File: src/rtl/bus_arbiter.sv
`default_nettype none
// ============================================================================
// Module   : bus_arbiter
// Purpose  : Round-robin arbiter and sequencer for the shared main bus mux.
//            Drives a one-hot (or all-zero) enable vector so that no two
//            sources ever drive the bus in the same cycle. Ownership ends
//            when the owner drops its request or when its burst limit runs
//            out while someone else is waiting. Every change of owner is
//            separated by TURN_CYC idle (all-zero) cycles.
// Ports    : clk_25mhz   in   1              system clock, rising edge
//            rst         in   1              asynchronous active-high reset
//            req         in   COUNT          per-source bus request (level)
//            enable      out  COUNT          registered mux enable, one-hot/0
//            owner       out  $clog2(COUNT)  current owner, valid when busy
//            busy        out  1              registered, equals |enable
//            grant_pulse out  1              strobe on first cycle of a grant
// Revision : 1.0  initial release
// ============================================================================
module bus_arbiter #(
    parameter int COUNT     = 4,
    parameter int MAX_BURST = 8,
    parameter int TURN_CYC  = 1
) (
    input  logic                     clk_25mhz,
    input  logic                     rst,
    input  logic [COUNT-1:0]         req,
    output logic [COUNT-1:0]         enable,
    output logic [$clog2(COUNT)-1:0] owner,
    output logic                     busy,
    output logic                     grant_pulse
);

    localparam int OW = $clog2(COUNT);
    localparam int BW = (MAX_BURST > 1) ? $clog2(MAX_BURST) : 1;
    localparam int TW = (TURN_CYC > 1) ? $clog2(TURN_CYC) : 1;

    localparam logic [BW-1:0] C_BURST_LAST = BW'(MAX_BURST - 1);
    localparam logic [TW-1:0] C_TURN_LAST  = TW'(TURN_CYC - 1);
    localparam logic [OW:0]   C_COUNT      = (OW + 1)'(COUNT);
    // Starting with the last index means source 0 is searched first.
    localparam logic [OW-1:0] C_RR_RESET   = OW'(COUNT - 1);

    typedef enum logic [1:0] {
        ST_IDLE  = 2'd0,
        ST_GRANT = 2'd1,
        ST_TURN  = 2'd2
    } state_t;

    // ------------------------------------------------------------------------
    // Registered state
    // ------------------------------------------------------------------------
    state_t          r_state;
    logic [OW-1:0]   r_rr_last;
    logic [BW-1:0]   r_burst_cnt;
    logic [TW-1:0]   r_turn_cnt;

    // ------------------------------------------------------------------------
    // Next-state values
    // ------------------------------------------------------------------------
    state_t          w_state_nxt;
    logic [COUNT-1:0] w_enable_nxt;
    logic [OW-1:0]   w_owner_nxt;
    logic            w_busy_nxt;
    logic            w_grant_nxt;
    logic [OW-1:0]   w_rr_last_nxt;
    logic [BW-1:0]   w_burst_nxt;
    logic [TW-1:0]   w_turn_nxt;

    // Arbitration result
    logic [OW:0]     w_idx;
    logic            w_win_found;
    logic [OW-1:0]   w_win_idx;
    logic            w_grant_now;
    logic            w_others;

    // ------------------------------------------------------------------------
    // Round-robin search: start one past the last winner and wrap. The wider
    // index avoids overflow before the wrap-around subtraction.
    // ------------------------------------------------------------------------
    always_comb begin
        w_idx       = '0;
        w_win_found = 1'b0;
        w_win_idx   = '0;
        for (int k = 1; k <= COUNT; k++) begin
            w_idx = {1'b0, r_rr_last} + (OW + 1)'(k);
            if (w_idx >= C_COUNT) begin
                w_idx = w_idx - C_COUNT;
            end
            if (!w_win_found && req[w_idx[OW-1:0]]) begin
                w_win_found = 1'b1;
                w_win_idx   = w_idx[OW-1:0];
            end
        end
    end

    // While granted, enable is the owner's one-hot mask, so masking req with
    // it leaves only the requests of other sources.
    assign w_others = |(req & ~enable);

    // ------------------------------------------------------------------------
    // Next-state and output decode
    // ------------------------------------------------------------------------
    always_comb begin
        w_state_nxt   = r_state;
        w_enable_nxt  = enable;
        w_owner_nxt   = owner;
        w_grant_nxt   = 1'b0;
        w_rr_last_nxt = r_rr_last;
        w_burst_nxt   = r_burst_cnt;
        w_turn_nxt    = r_turn_cnt;
        w_grant_now   = 1'b0;

        case (r_state)
            ST_IDLE: begin
                w_enable_nxt = '0;
                if (w_win_found) begin
                    w_grant_now = 1'b1;
                end
            end

            ST_GRANT: begin
                if (!req[owner]) begin
                    // Owner let go voluntarily.
                    w_state_nxt  = ST_TURN;
                    w_enable_nxt = '0;
                    w_turn_nxt   = '0;
                end else if (r_burst_cnt == C_BURST_LAST) begin
                    if (w_others) begin
                        // Burst used up and someone is waiting: force release.
                        w_state_nxt  = ST_TURN;
                        w_enable_nxt = '0;
                        w_turn_nxt   = '0;
                    end else begin
                        // Nobody waiting: keep the bus, start a fresh burst.
                        w_burst_nxt = '0;
                    end
                end else begin
                    w_burst_nxt = r_burst_cnt + BW'(1);
                end
            end

            ST_TURN: begin
                w_enable_nxt = '0;
                if (r_turn_cnt == C_TURN_LAST) begin
                    if (w_win_found) begin
                        w_grant_now = 1'b1;
                    end else begin
                        w_state_nxt = ST_IDLE;
                    end
                end else begin
                    w_turn_nxt = r_turn_cnt + TW'(1);
                end
            end

            default: begin
                w_state_nxt  = ST_IDLE;
                w_enable_nxt = '0;
            end
        endcase

        // A new grant looks the same whether it comes from IDLE or TURN.
        if (w_grant_now) begin
            w_state_nxt   = ST_GRANT;
            w_enable_nxt  = COUNT'(1) << w_win_idx;
            w_owner_nxt   = w_win_idx;
            w_rr_last_nxt = w_win_idx;
            w_burst_nxt   = '0;
            w_grant_nxt   = 1'b1;
        end

        w_busy_nxt = |w_enable_nxt;
    end

    // ------------------------------------------------------------------------
    // State register. Reset is asynchronous so enable drops immediately even
    // in the middle of a grant.
    // ------------------------------------------------------------------------
    always_ff @(posedge clk_25mhz or posedge rst) begin
        if (rst) begin
            r_state     <= ST_IDLE;
            enable      <= '0;
            owner       <= '0;
            busy        <= 1'b0;
            grant_pulse <= 1'b0;
            r_rr_last   <= C_RR_RESET;
            r_burst_cnt <= '0;
            r_turn_cnt  <= '0;
        end else begin
            r_state     <= w_state_nxt;
            enable      <= w_enable_nxt;
            owner       <= w_owner_nxt;
            busy        <= w_busy_nxt;
            grant_pulse <= w_grant_nxt;
            r_rr_last   <= w_rr_last_nxt;
            r_burst_cnt <= w_burst_nxt;
            r_turn_cnt  <= w_turn_nxt;
        end
    end

    // ------------------------------------------------------------------------
    // Simulation invariants
    // ------------------------------------------------------------------------
    a_enable_onehot0 : assert property (
        @(posedge clk_25mhz) disable iff (rst) $onehot0(enable));

    a_busy_matches : assert property (
        @(posedge clk_25mhz) disable iff (rst) busy == (|enable));

    // Two consecutive non-zero enables must belong to the same owner; any
    // change of owner has to pass through idle cycles.
    a_no_direct_switch : assert property (
        @(posedge clk_25mhz) disable iff (rst)
        ((enable != '0) && ($past(enable) != '0)) |-> (enable == $past(enable)));

endmodule
`default_nettype wire

File: config.mk
export PLATFORM = ihp-sg13g2
export DESIGN_NAME = bus_arbiter
export DESIGN_NICKNAME = d
export VERILOG_FILES = /design/src/rtl/bus_arbiter.sv
export SDC_FILE = /design/constraint.sdc
export NUM_CORES = 1
export LEC_CHECK = 0
export BUFFER_PORTS_ARGS = -buffer_cell sg13g2_buf_2
export CAP_MARGIN = 30
export CELL_PAD_IN_SITES_DETAIL_PLACEMENT = 1
export CELL_PAD_IN_SITES_GLOBAL_PLACEMENT = 2
export CORE_AREA = 20 20 83 86
export CTS_BUF_LIST = sg13g2_buf_2 sg13g2_buf_4 sg13g2_buf_8
export DETAILED_ROUTE_END_ITERATION = 7
export DIE_AREA = 0 0 103 106
export PLACE_DENSITY = 0.83
export SETUP_SLACK_MARGIN = 0.02
export SKIP_CTS_REPAIR_TIMING = 1
export SYNTH_ARGS = -nofsm -noshare
export SYNTH_HDL_FRONTEND = slang
export SYNTH_SLANG_ARGS = --single-unit
File: constraint.sdc
create_clock -name clk_25mhz -period 1.2 [get_ports clk_25mhz]
set_input_delay 0 -clock clk_25mhz [delete_from_list [all_inputs] [get_ports clk_25mhz]]
set_output_delay 0 -clock clk_25mhz [all_outputs]
set_load 0.05 [all_outputs]
==> impl_metrics.csv, run 1 <==
group,metric,value,unit
status,status,"finished, final reports clean",
cells_and_area,drive_gt1_share,21.9,%
sta,worst-slew-pin-transition,0.341,ns
worst_setup_path,cp.required,1.27,ns
worst_setup_path,cp_max_fo,7,
floorplanning,num_io_pins,14,
sta,tns,0,ns
synth,syn_nets,91,
route,drcViolationCount,0,
sta,rsz0062_at_grt,"no",
sta,slew_viol_final,0,
sta,period_needed,1.08,ns
placed_design,gp_congestion,0.509,
synth,avgSynthCellArea,16.6,um^2
sta,clock_skew,0.00557,ns
cells_and_area,nets,112,
hold_path,min_path_type,"in2async",
power,p_switching,712,uW
global_routing,grt_start_max_net_pins,9,
worst_setup_path,cp_top_family,"compound AO/OA/AOI/OAI gates",
floorplanning,tapCellCount,0,
clock_tree,cts_tree,"done",
floorplanning,die_h,106,um
global_routing,grt_pass1_vias,776,
placed_design,placed_cell_area,1540,um^2
power,powerDensity,1300,nW/um^2
power,p_sw_share,34.4,%
power,pwr-share-comb,37.9,%
power,peakVddDrop,5260,uV
clock_tree,htreeDepth,2,
floorplanning,initial_core_util,37.5,%
synth,synth_cell_type_count,26,
sta,finalHoldViolations,0,
worst_setup_path,reg2reg_setup_slack,0.12,ns
worst_setup_path,critPathLaunchType,"flip-flop",
global_routing,grt_pass1_wl,4690,um
floorplanning,die_w,103,um
power,pwr-share-seq,52.6,%
synth,netlist_instances,85,
sta,fmax,929,MHz
clock_tree,cts.sinks,15,
sta,post-route-period-util,89.7,%
floorplanning,row_count,16,
clock_tree,cts.path.max_buffers,2,
synth,ys_seq_area_share,51.9,%
worst_setup_path,r2r_cells,5,
synth,netlist_area,1420,um^2
cells_and_area,layout_common_cells,"buf_2, dfrbpq_1, inv_1",
route,avgViaCountPerCell,6.19,
cells_and_area,final_common_cell,"buf_2",
global_routing,grt_overflow,0,
global_routing,grt.total_usage,4.04,%
route,wirelength,2760,um
route,postRouteAntennaNets,0,
clock_tree,cts_inserted_buffers,5,
worst_setup_path,endpoint_kind,"flip-flop",
route,drt_pass1_iterations,4,
clock_tree,cts_root_buf,"buf_2",
global_routing,antenna_found_initial,0,
clock_tree,path_clk_slew,0.05,ns
run,drv_cap,0,
placed_design,port_buffers,13,
route,drt_iter0_markers,17,
clock_tree,clkLatencyLatePin,0.18,ns
cells_and_area,fin_area,1600,um^2
power,p_int,1.36,mW
floorplanning,coreArea,3770,um^2
worst_setup_path,critPathBufInv,0,
sta,drv_fanout,0,
synth,synth_warnings,1,
cells_and_area,antenna_cells,0,
cells_and_area,utilization,42.4,%
synth,synth-seq-cells,15,
cells_and_area,area_growth_syn_to_layout,12.9,%
sta,slew_headroom,86.4,%
worst_setup_path,critPathArrivalTime,1.14,ns
route,vias,650,
worst_setup_path,cp_num_cells,5,
floorplanning,die_area,10900,um^2
placed_design,dp_hpwl,2140,um
worst_setup_path,crit_chain,"nand2b_1, o21ai_1, a221oi_1, and2_1, a21o_1",
power,pwr-share-clk,9.5,%
worst_setup_path,path_class,"reg2reg",
worst_setup_path,crit_path_max_incr_delay,0.30,ns
sta,finalSetupViolCount,0,
power,p_leak,132,nW
route,wire_per_inst,26.3,um
worst_setup_path,slowest_stage,"a221oi_1",
sequential cells by signal (all words and copies together) (netlist names):
signal and cells:
r_rr_last 2, r_burst_cnt 3, busy 1, r_state 2
grant_pulse 1, owner 2, enable 4
power by group through the flow:
| stage | clock network [mW] | registers, mW | logic, mW |
|---|---|---|---|
| finish | 0.197 | 1.09 | 0.785 |
| global route | 0.224 | 1.11 | 0.863 |
| CTS | 0.201 | 1.09 | 0.792 |
| detailed placement | 0 | 1.10 | 0.791 |
| global placement | 0 | 1.09 | 0.781 |
| floorplan | 0 | 1.27 | 0.386 |
path summary, 6_finish.rpt:
kind / from / to
max in group asynchronous: rst / grant_pulse
max reg2reg: r_rr_last[1] / r_rr_last[0]
min reg2reg: r_state[1] / r_state[1]
max: r_rr_last[1] / r_rr_last[0]
min: rst / owner[1]
min in group clk_25mhz: req[0] / enable[2]
layout make-up:
| type | count | area, um^2 |
|---|---|---|
| inverters | 8 | 45.4 |
| fillers | 272 | 2180 |
| clock inverters | 1 | 5.44 |
| repair buffers | 15 | 134 |
| flip-flops and latches | 15 | 735 |
| clock buffers | 5 | 45.4 |
| multi-input cells | 61 | 633 |
synthesized netlist by cell type (all sizes together):
| cell type | instances | area (um^2) |
|---|---|---|
| a21o | 5 | 63.5 |
| a21oi | 3 | 27.2 |
| a221oi | 1 | 14.5 |
| a22oi | 2 | 21.7 |
| and2 | 2 | 18.1 |
| and3 | 1 | 12.7 |
| and4 | 2 | 29.0 |
| buf | 1 | 9.07 |
| dfrbpq | 15 | 735 |
| inv | 8 | 45.4 |
| mux2 | 3 | 56.2 |
| nand2 | 7 | 50.8 |
| nand2b | 7 | 63.5 |
| nand3 | 2 | 18.1 |
| nand3b | 3 | 38.1 |
| nand4 | 1 | 10.9 |
| nor2 | 5 | 36.3 |
| nor2b | 5 | 49.0 |
| nor3 | 3 | 27.2 |
| nor4 | 1 | 10.9 |
| o21ai | 6 | 54.4 |
| or2 | 1 | 9.07 |
| xnor2 | 1 | 14.5 |
worst reg2reg max path, stage by stage (launching register included):
cell      delay, ns
dfrbpq_1       0.25
nand2b_1       0.10
o21ai_1        0.05
a221oi_1       0.30
and2_1         0.18
a21o_1         0.07
cells by family (layout without fill, tap and decap cells):
| group | count (synthesis) | count (layout) | share of synthesized area [%] |
|---|---|---|---|
| flops | 15 | 15 | 51.9 |
| buf+inv | 9 | 29 | 3.85 |
| compound gates | 17 | 17 | 12.8 |
| xor+xnor | 1 | 1 | 1.03 |
| mux | 3 | 3 | 3.97 |
| simple gates | 40 | 40 | 26.4 |
per-layer routing:
| layer | GRT usage, % | share of wire, % | wire length, um |
|---|---|---|---|
| Metal2 | 9.52 | 53 | 1460 |
| Metal5 | 0 | 0 | 0 |
| Metal3 | 6.98 | 46 | 1270 |
| Metal4 | 0 | 1.3 | 36 |
metrics by stage:
stage / std cells / hold slack (ns) / power, mW / worst slack, ns
after floorplan: 85 / 0.243 / 1.66 / 0.138
after global placement: 99 / 0.282 / 1.87 / 0.150
after detailed placement: 99 / 0.283 / 1.89 / 0.119
after CTS: 105 / 0.212 / 2.08 / 0.0956
after global routing: 105 / 0.215 / 2.20 / 0.0320
final: 105 / 0.206 / 2.07 / 0.124
(Power assumes the default switching activity.)
==> run 2, diff against run 1 <==
- CORE_AREA: 20 20 83 86 -> not set
- CORE_MARGIN: not set -> 20
- CORE_UTILIZATION: not set -> 34
- DIE_AREA: 0 0 103 106 -> not set
- MAX_ROUTING_LAYER: not set -> Metal4
- PLACE_DENSITY: 0.83 -> 0.82
- clock period: 1.2 -> 0.9 ns (I/O delays scaled with it)
==> run 2 against run 1 <==
The flow now finishes with violations (setup timing). Via count up 13%. Count of clock-buffer cells in the layout increased by 2. Non-clock buffer count up 26. Final area grew 16%.
==> impl_metrics.csv, run 2 (synthesis results as in run 1) <==
group,metric,value,unit
power,pwr-share-comb,44.2,%
worst_setup_path,cp.required,0.96,ns
placed_design,dp_hpwl,2540,um
placed_design,port_buffers,13,
placed_design,gp_congestion,0.614,
global_routing,grt_pass1_vias,818,
worst_setup_path,critPathArrivalTime,1.05,ns
sta,period_needed,0.988,ns
hold_path,min_path_type,"in2async",
sta,fmax,1010,MHz
sta,post-route-period-util,110,%
worst_setup_path,crit_chain,"mux2_2, nand3b_1, buf_2, nand2_2, nand3_1, mux2_1",
worst_setup_path,cp_top_family,"multiplexers",
global_routing,busiest_layer,"Metal2",
floorplanning,tapCellCount,0,
cells_and_area,drive_gt1_share,30.8,%
clock_tree,cts_tree,"done",
global_routing,grt.total_usage,6.31,%
placed_design,placed_cell_area,1750,um^2
cells_and_area,nets,138,
floorplanning,die_w,105,um
sta,finalSetupViolCount,11,
route,drcViolationCount,0,
power,p_leak,122,nW
sta,slew_viol_final,0,
sta,clock_skew,0.0125,ns
power,p_int,2.05,mW
floorplanning,row_count,16,
worst_setup_path,path_class,"reg2reg",
placed_design,post-place-ws,-0.124,ns
clock_tree,cts_inserted_buffers,5,
cells_and_area,area_growth_syn_to_layout,31.3,%
route,vias,735,
power,total_power,3.12,mW
cells_and_area,layout_common_cells,"buf_2, buf_1, inv_1, dfrbpq_1",
cells_and_area,fin_area,1860,um^2
global_routing,use_metal2,12.0,%
clock_tree,cts.sinks,15,
global_routing,grt_start_max_net_pins,9,
global_routing,grtUsagemetal4,0,%
run,drv_cap,0,
sta,rsz0062_at_grt,"yes",
cells_and_area,largest_reg_flops,4,
floorplanning,die_area,10900,um^2
route,drt_iter0_markers,45,
route,avgViaCountPerCell,5.53,
global_routing,grt_pass1_wl,5210,um
sta,worst-slew-pin-transition,0.243,ns
status,status,"finished with violations",
power,p_sw_share,34.3,%
sta,finalHoldViolations,0,
cells_and_area,fillCellCount,290,
global_routing,grt_overflow,0,
worst_setup_path,crit_path_max_incr_delay,0.21,ns
power,p_switching,1.07,mW
global_routing,metal3_usage,6.76,%
power,powerDensity,1680,nW/um^2
sta,drv_fanout,0,
clock_tree,path_clk_slew,0.06,ns
worst_setup_path,critPathBufInv,1,
worst_setup_path,reg2reg_from,"owner[0]",
worst_setup_path,cp_max_fo,4,
route,postRouteAntennaNets,0,
power,pwr-share-clk,10.0,%
floorplanning,num_io_pins,14,
clock_tree,cts.path.max_buffers,2,
route,wirelength,3280,um
cells_and_area,antenna_cells,0,
floorplanning,coreArea,3890,um^2
route,wire_per_inst,24.7,um
floorplanning,initial_core_util,36.4,%
worst_setup_path,slowest_stage,"dfrbpq_2",
cells_and_area,final_common_cell,"buf_2",
global_routing,antenna_found_initial,0,
floorplanning,die_h,105,um
worst_setup_path,critPathLaunchType,"flip-flop",
clock_tree,clkLatencyLatePin,0.18,ns
sta,slew_headroom,90.3,%
power,pwr-share-seq,45.8,%
worst_setup_path,rr_endpoint,"r_burst_cnt[2]",
cells_and_area,top_regs,"enable x4, r_burst_cnt x3",
sta,setup_ws,-0.0878,ns
worst_setup_path,r2r_cells,6,
clock_tree,htreeDepth,2,
power,peakVddDrop,9270,uV
clock_tree,cts_root_buf,"buf_2",
worst_setup_path,endpoint_kind,"flip-flop",
cells_and_area,top_register,"enable",
route,drt_pass1_iterations,4,
worst_setup_path,reg2reg_setup_slack,-0.09,ns
status,violations,"setup timing",
[run 2: stage by stage]
| stage | utilization [%] | hold WS [ns] | setup TNS (ns) | cells |
|---|---|---|---|---|
| floorplan | - | 0.232 | -0.183 | 85 |
| global placement | 45.0 | 0.285 | -0.0766 | 123 |
| detailed placement | 45.0 | 0.282 | -0.502 | 123 |
| CTS | 46.7 | 0.223 | -0.749 | 131 |
| global route | 47.8 | 0.240 | -1.31 | 133 |
| finish | 47.8 | 0.218 | -0.594 | 133 |
[run 2: how the worst max path moves through the flow]
stage	start	to	slack (ns)	depth (start not counted)
4_1_cts	r_rr_last[1]	enable[3]	-0.14	6
3_3_place_gp	r_rr_last[1]	enable[3]	-0.03	6
6_report	owner[0]	r_burst_cnt[2]	-0.09	6
3_5_place_dp	r_rr_last[1]	enable[3]	-0.12	6
2_1_floorplan	owner[0]	r_burst_cnt[0]	-0.06	5
5_1_grt	r_rr_last[1]	enable[3]	-0.15	6
[run 2: power by group through the flow]
stage	sequential (mW)	combinational [mW]	clock, mW
floorplan	1.72	0.518	0
global placement	1.43	1.28	0
detailed placement	1.44	1.31	0
CTS	1.43	1.32	0.321
global route	1.45	1.50	0.347
finish	1.43	1.38	0.312
[run 2: layer usage]
metal   vias up  share of wire [%]  wire, um
Metal1      397                  -         -
Metal2      332                 58      1910
Metal3        6                 42      1360
Metal4        0               0.37        12
Metal5        -                  0         0
[run 2: area by class of cell]
cell class              count  area [um^2]  area share [%]
flip-flops and latches     15          748            40.2
repair buffers             41          347            18.7
clock inverters             1         5.44           0.293
inverters                   8         45.4            2.44
multi-input cells          61          650            35.0
clock buffers               7         63.5            3.42
[run 2: worst reg2reg max path, stage by stage (launching register included)]
cell      delay, ns
dfrbpq_2       0.21
mux2_2         0.14
nand3b_1       0.12
buf_2          0.11
nand2_2        0.04
nand3_1        0.09
mux2_1         0.15
==> run 3, diff against run 2 <==
- CORE_MARGIN: 20 -> 22
==> run 3 against run 2 <==
The flow still finishes with violations (setup timing). Setup slack improved by 0.0045 ns. Hold slack got worse by 0.086 ns. Power rose by 1.5%. Utilization rose by 1.0 points. Critical path depth rose by 1. Count of clock-buffer cells in the layout did not move. Routed wire length rose by 7.6%. Combinational power rose by 4%. Clock skew barely moved. Via count rose by 6.3%. Die area rose by 7.8%. Final area rose by 2.1%. Largest cell class unchanged.
==> impl_metrics.csv, run 3 (synthesis results as in run 1) <==
group,metric,value,unit
status,status,"finished with violations",
status,violations,"setup timing",
global_routing,grt.total_usage,6.24,%
power,powerDensity,1670,nW/um^2
sta,slew_viol_final,0,
worst_setup_path,crit_top_cell,"buf_2",
cells_and_area,fillCellCount,288,
clock_tree,cts.path.max_buffers,2,
cells_and_area,area_growth_syn_to_layout,34.1,%
worst_setup_path,endpoint_kind,"flip-flop",
clock_tree,cts_root_buf,"buf_2",
worst_setup_path,reg2reg_setup_slack,-0.08,ns
cells_and_area,drive_gt1_share,27.7,%
placed_design,gp_congestion,0.609,
cells_and_area,largest_reg_flops,4,
floorplanning,initial_core_util,36.4,%
route,vias,781,
route,wire_per_inst,25.0,um
power,p_leak,118,nW
cells_and_area,top_register,"enable",
global_routing,grt_pass1_wl,5770,um
floorplanning,row_count,16,
cells_and_area,multi_input_area,648,um^2
global_routing,grt_overflow,0,
placed_design,post-place-ws,-0.0814,ns
sta,clock_skew,0.0127,ns
floorplanning,num_io_pins,14,
clock_tree,htreeDepth,2,
placed_design,port_buffers,13,
global_routing,grt_start_max_net_pins,7,
cells_and_area,top_regs,"enable x4, r_burst_cnt x3",
route,postRouteAntennaNets,0,
worst_setup_path,cp_max_fo,6,
cells_and_area,antenna_cells,0,
worst_setup_path,slowest_stage,"dfrbpq_2",
floorplanning,coreArea,3890,um^2
worst_setup_path,cp.required,0.97,ns
clock_tree,cts.sinks,15,
worst_setup_path,critPathBufInv,3,
route,avgViaCountPerCell,5.54,
placed_design,dp_hpwl,2750,um
clock_tree,clkLatencyLatePin,0.19,ns
cells_and_area,layout_common_cells,"buf_1, buf_2, dfrbpq_1",
route,drt_iter0_markers,49,
run,drv_cap,0,
sta,tns,-0.556,ns
worst_setup_path,critPathArrivalTime,1.06,ns
worst_setup_path,critPathLaunchType,"flip-flop",
hold_path,min_path_type,"in2async",
sta,fmax,1020,MHz
clock_tree,path_clk_slew,0.06,ns
sta,drv_fanout,0,
worst_setup_path,crit_path_max_incr_delay,0.23,ns
power,peakVddDrop,7920,uV
floorplanning,tapCellCount,0,
sta,period_needed,0.983,ns
worst_setup_path,cp_top_family,"buffers and inverters",
sta,rsz0062_at_grt,"yes",
cells_and_area,nets,146,
route,wirelength,3530,um
sta,setup_ws,-0.0833,ns
sta,finalSetupViolCount,12,
sta,slew_headroom,93.5,%
global_routing,grt_pass1_vias,865,
sta,finalHoldViolations,0,
floorplanning,die_w,109,um
cells_and_area,final_common_cell,"buf_1",
global_routing,antenna_found_initial,0,
route,drcViolationCount,0,
sta,post-route-period-util,109,%
worst_setup_path,crit_chain,"buf_2, inv_1, nor3_2, a221oi_1, buf_2, nor3_1, a21o_1",
sta,worst-slew-pin-transition,0.162,ns
worst_setup_path,path_class,"reg2reg",
cells_and_area,register_area,746,um^2
route,drt_pass1_iterations,4,
floorplanning,die_area,11800,um^2
clock_tree,cts_inserted_buffers,5,
floorplanning,die_h,109,um
clock_tree,cts_tree,"done",
run 3: changes by cell type in the layout (fill, tap and decap cells not counted), sizes merged:
cell / change
buf: +8
run 3: path summary, 6_finish.rpt:
check / endpoint / cells past startpoint / startpoint
max in group asynchronous: r_burst_cnt[2] / 3 / rst
setup / recovery: enable[1] / 7 / r_rr_last[1]
hold reg to reg: r_state[1] / 2 / r_state[1]
setup reg to reg: enable[1] / 7 / r_rr_last[1]
min in group clk_25mhz: enable[2] / 6 / req[0]
hold / removal: r_rr_last[1] / 2 / rst
run 3: final cells by class:
type                    instances  share of cell area, %
clock inverters                 1                  0.287
clock buffers                   7                   3.35
multi-input cells              61                   34.1
flip-flops and latches         15                   39.3
repair buffers                 49                   20.6
inverters                       8                   2.39
run 3: stage by stage:
| stage | hold WS (ns) | power (mW) | instance area, um^2 | std cells | utilization (%) |
|---|---|---|---|---|---|
| 3_3_place_gp | 0.286 | 2.73 | 1780 | 130 | 45.8 |
| 4_1_cts | 0.144 | 3.12 | 1850 | 138 | 47.6 |
| 5_1_grt | 0.140 | 3.37 | 1900 | 141 | 48.8 |
| 6_report | 0.132 | 3.17 | 1900 | 141 | 48.8 |
| 2_1_floorplan | 0.232 | 2.24 | 1430 | 85 | - |
| 3_5_place_dp | 0.284 | 2.79 | 1780 | 130 | 45.8 |
run 3: report_power, final:
group / internal, mW / switching [mW]
sequential: 1.32 / 0.101
combinational: 0.597 / 0.829
clock: 0.155 / 0.167
total: 2.07 / 1.10
run 3: metal layers:
metal | vias to the layer above | wire length (um) | global-route usage (%) | share of wire [%]
Metal1 | 413 | - | - | -
Metal2 | 366 | 2020 | 11.7 | 57
Metal3 | 2 | 1490 | 6.86 | 42
Metal4 | 0 | 21 | 0 | 0.59
Metal5 | - | 0 | - | 0
run 3: worst register-to-register path, stage by stage (launching register included):
cell,delay (ns)
dfrbpq_2,0.23
buf_2,0.09
inv_1,0.06
nor3_2,0.10
a221oi_1,0.06
buf_2,0.12
nor3_1,0.11
a21o_1,0.10
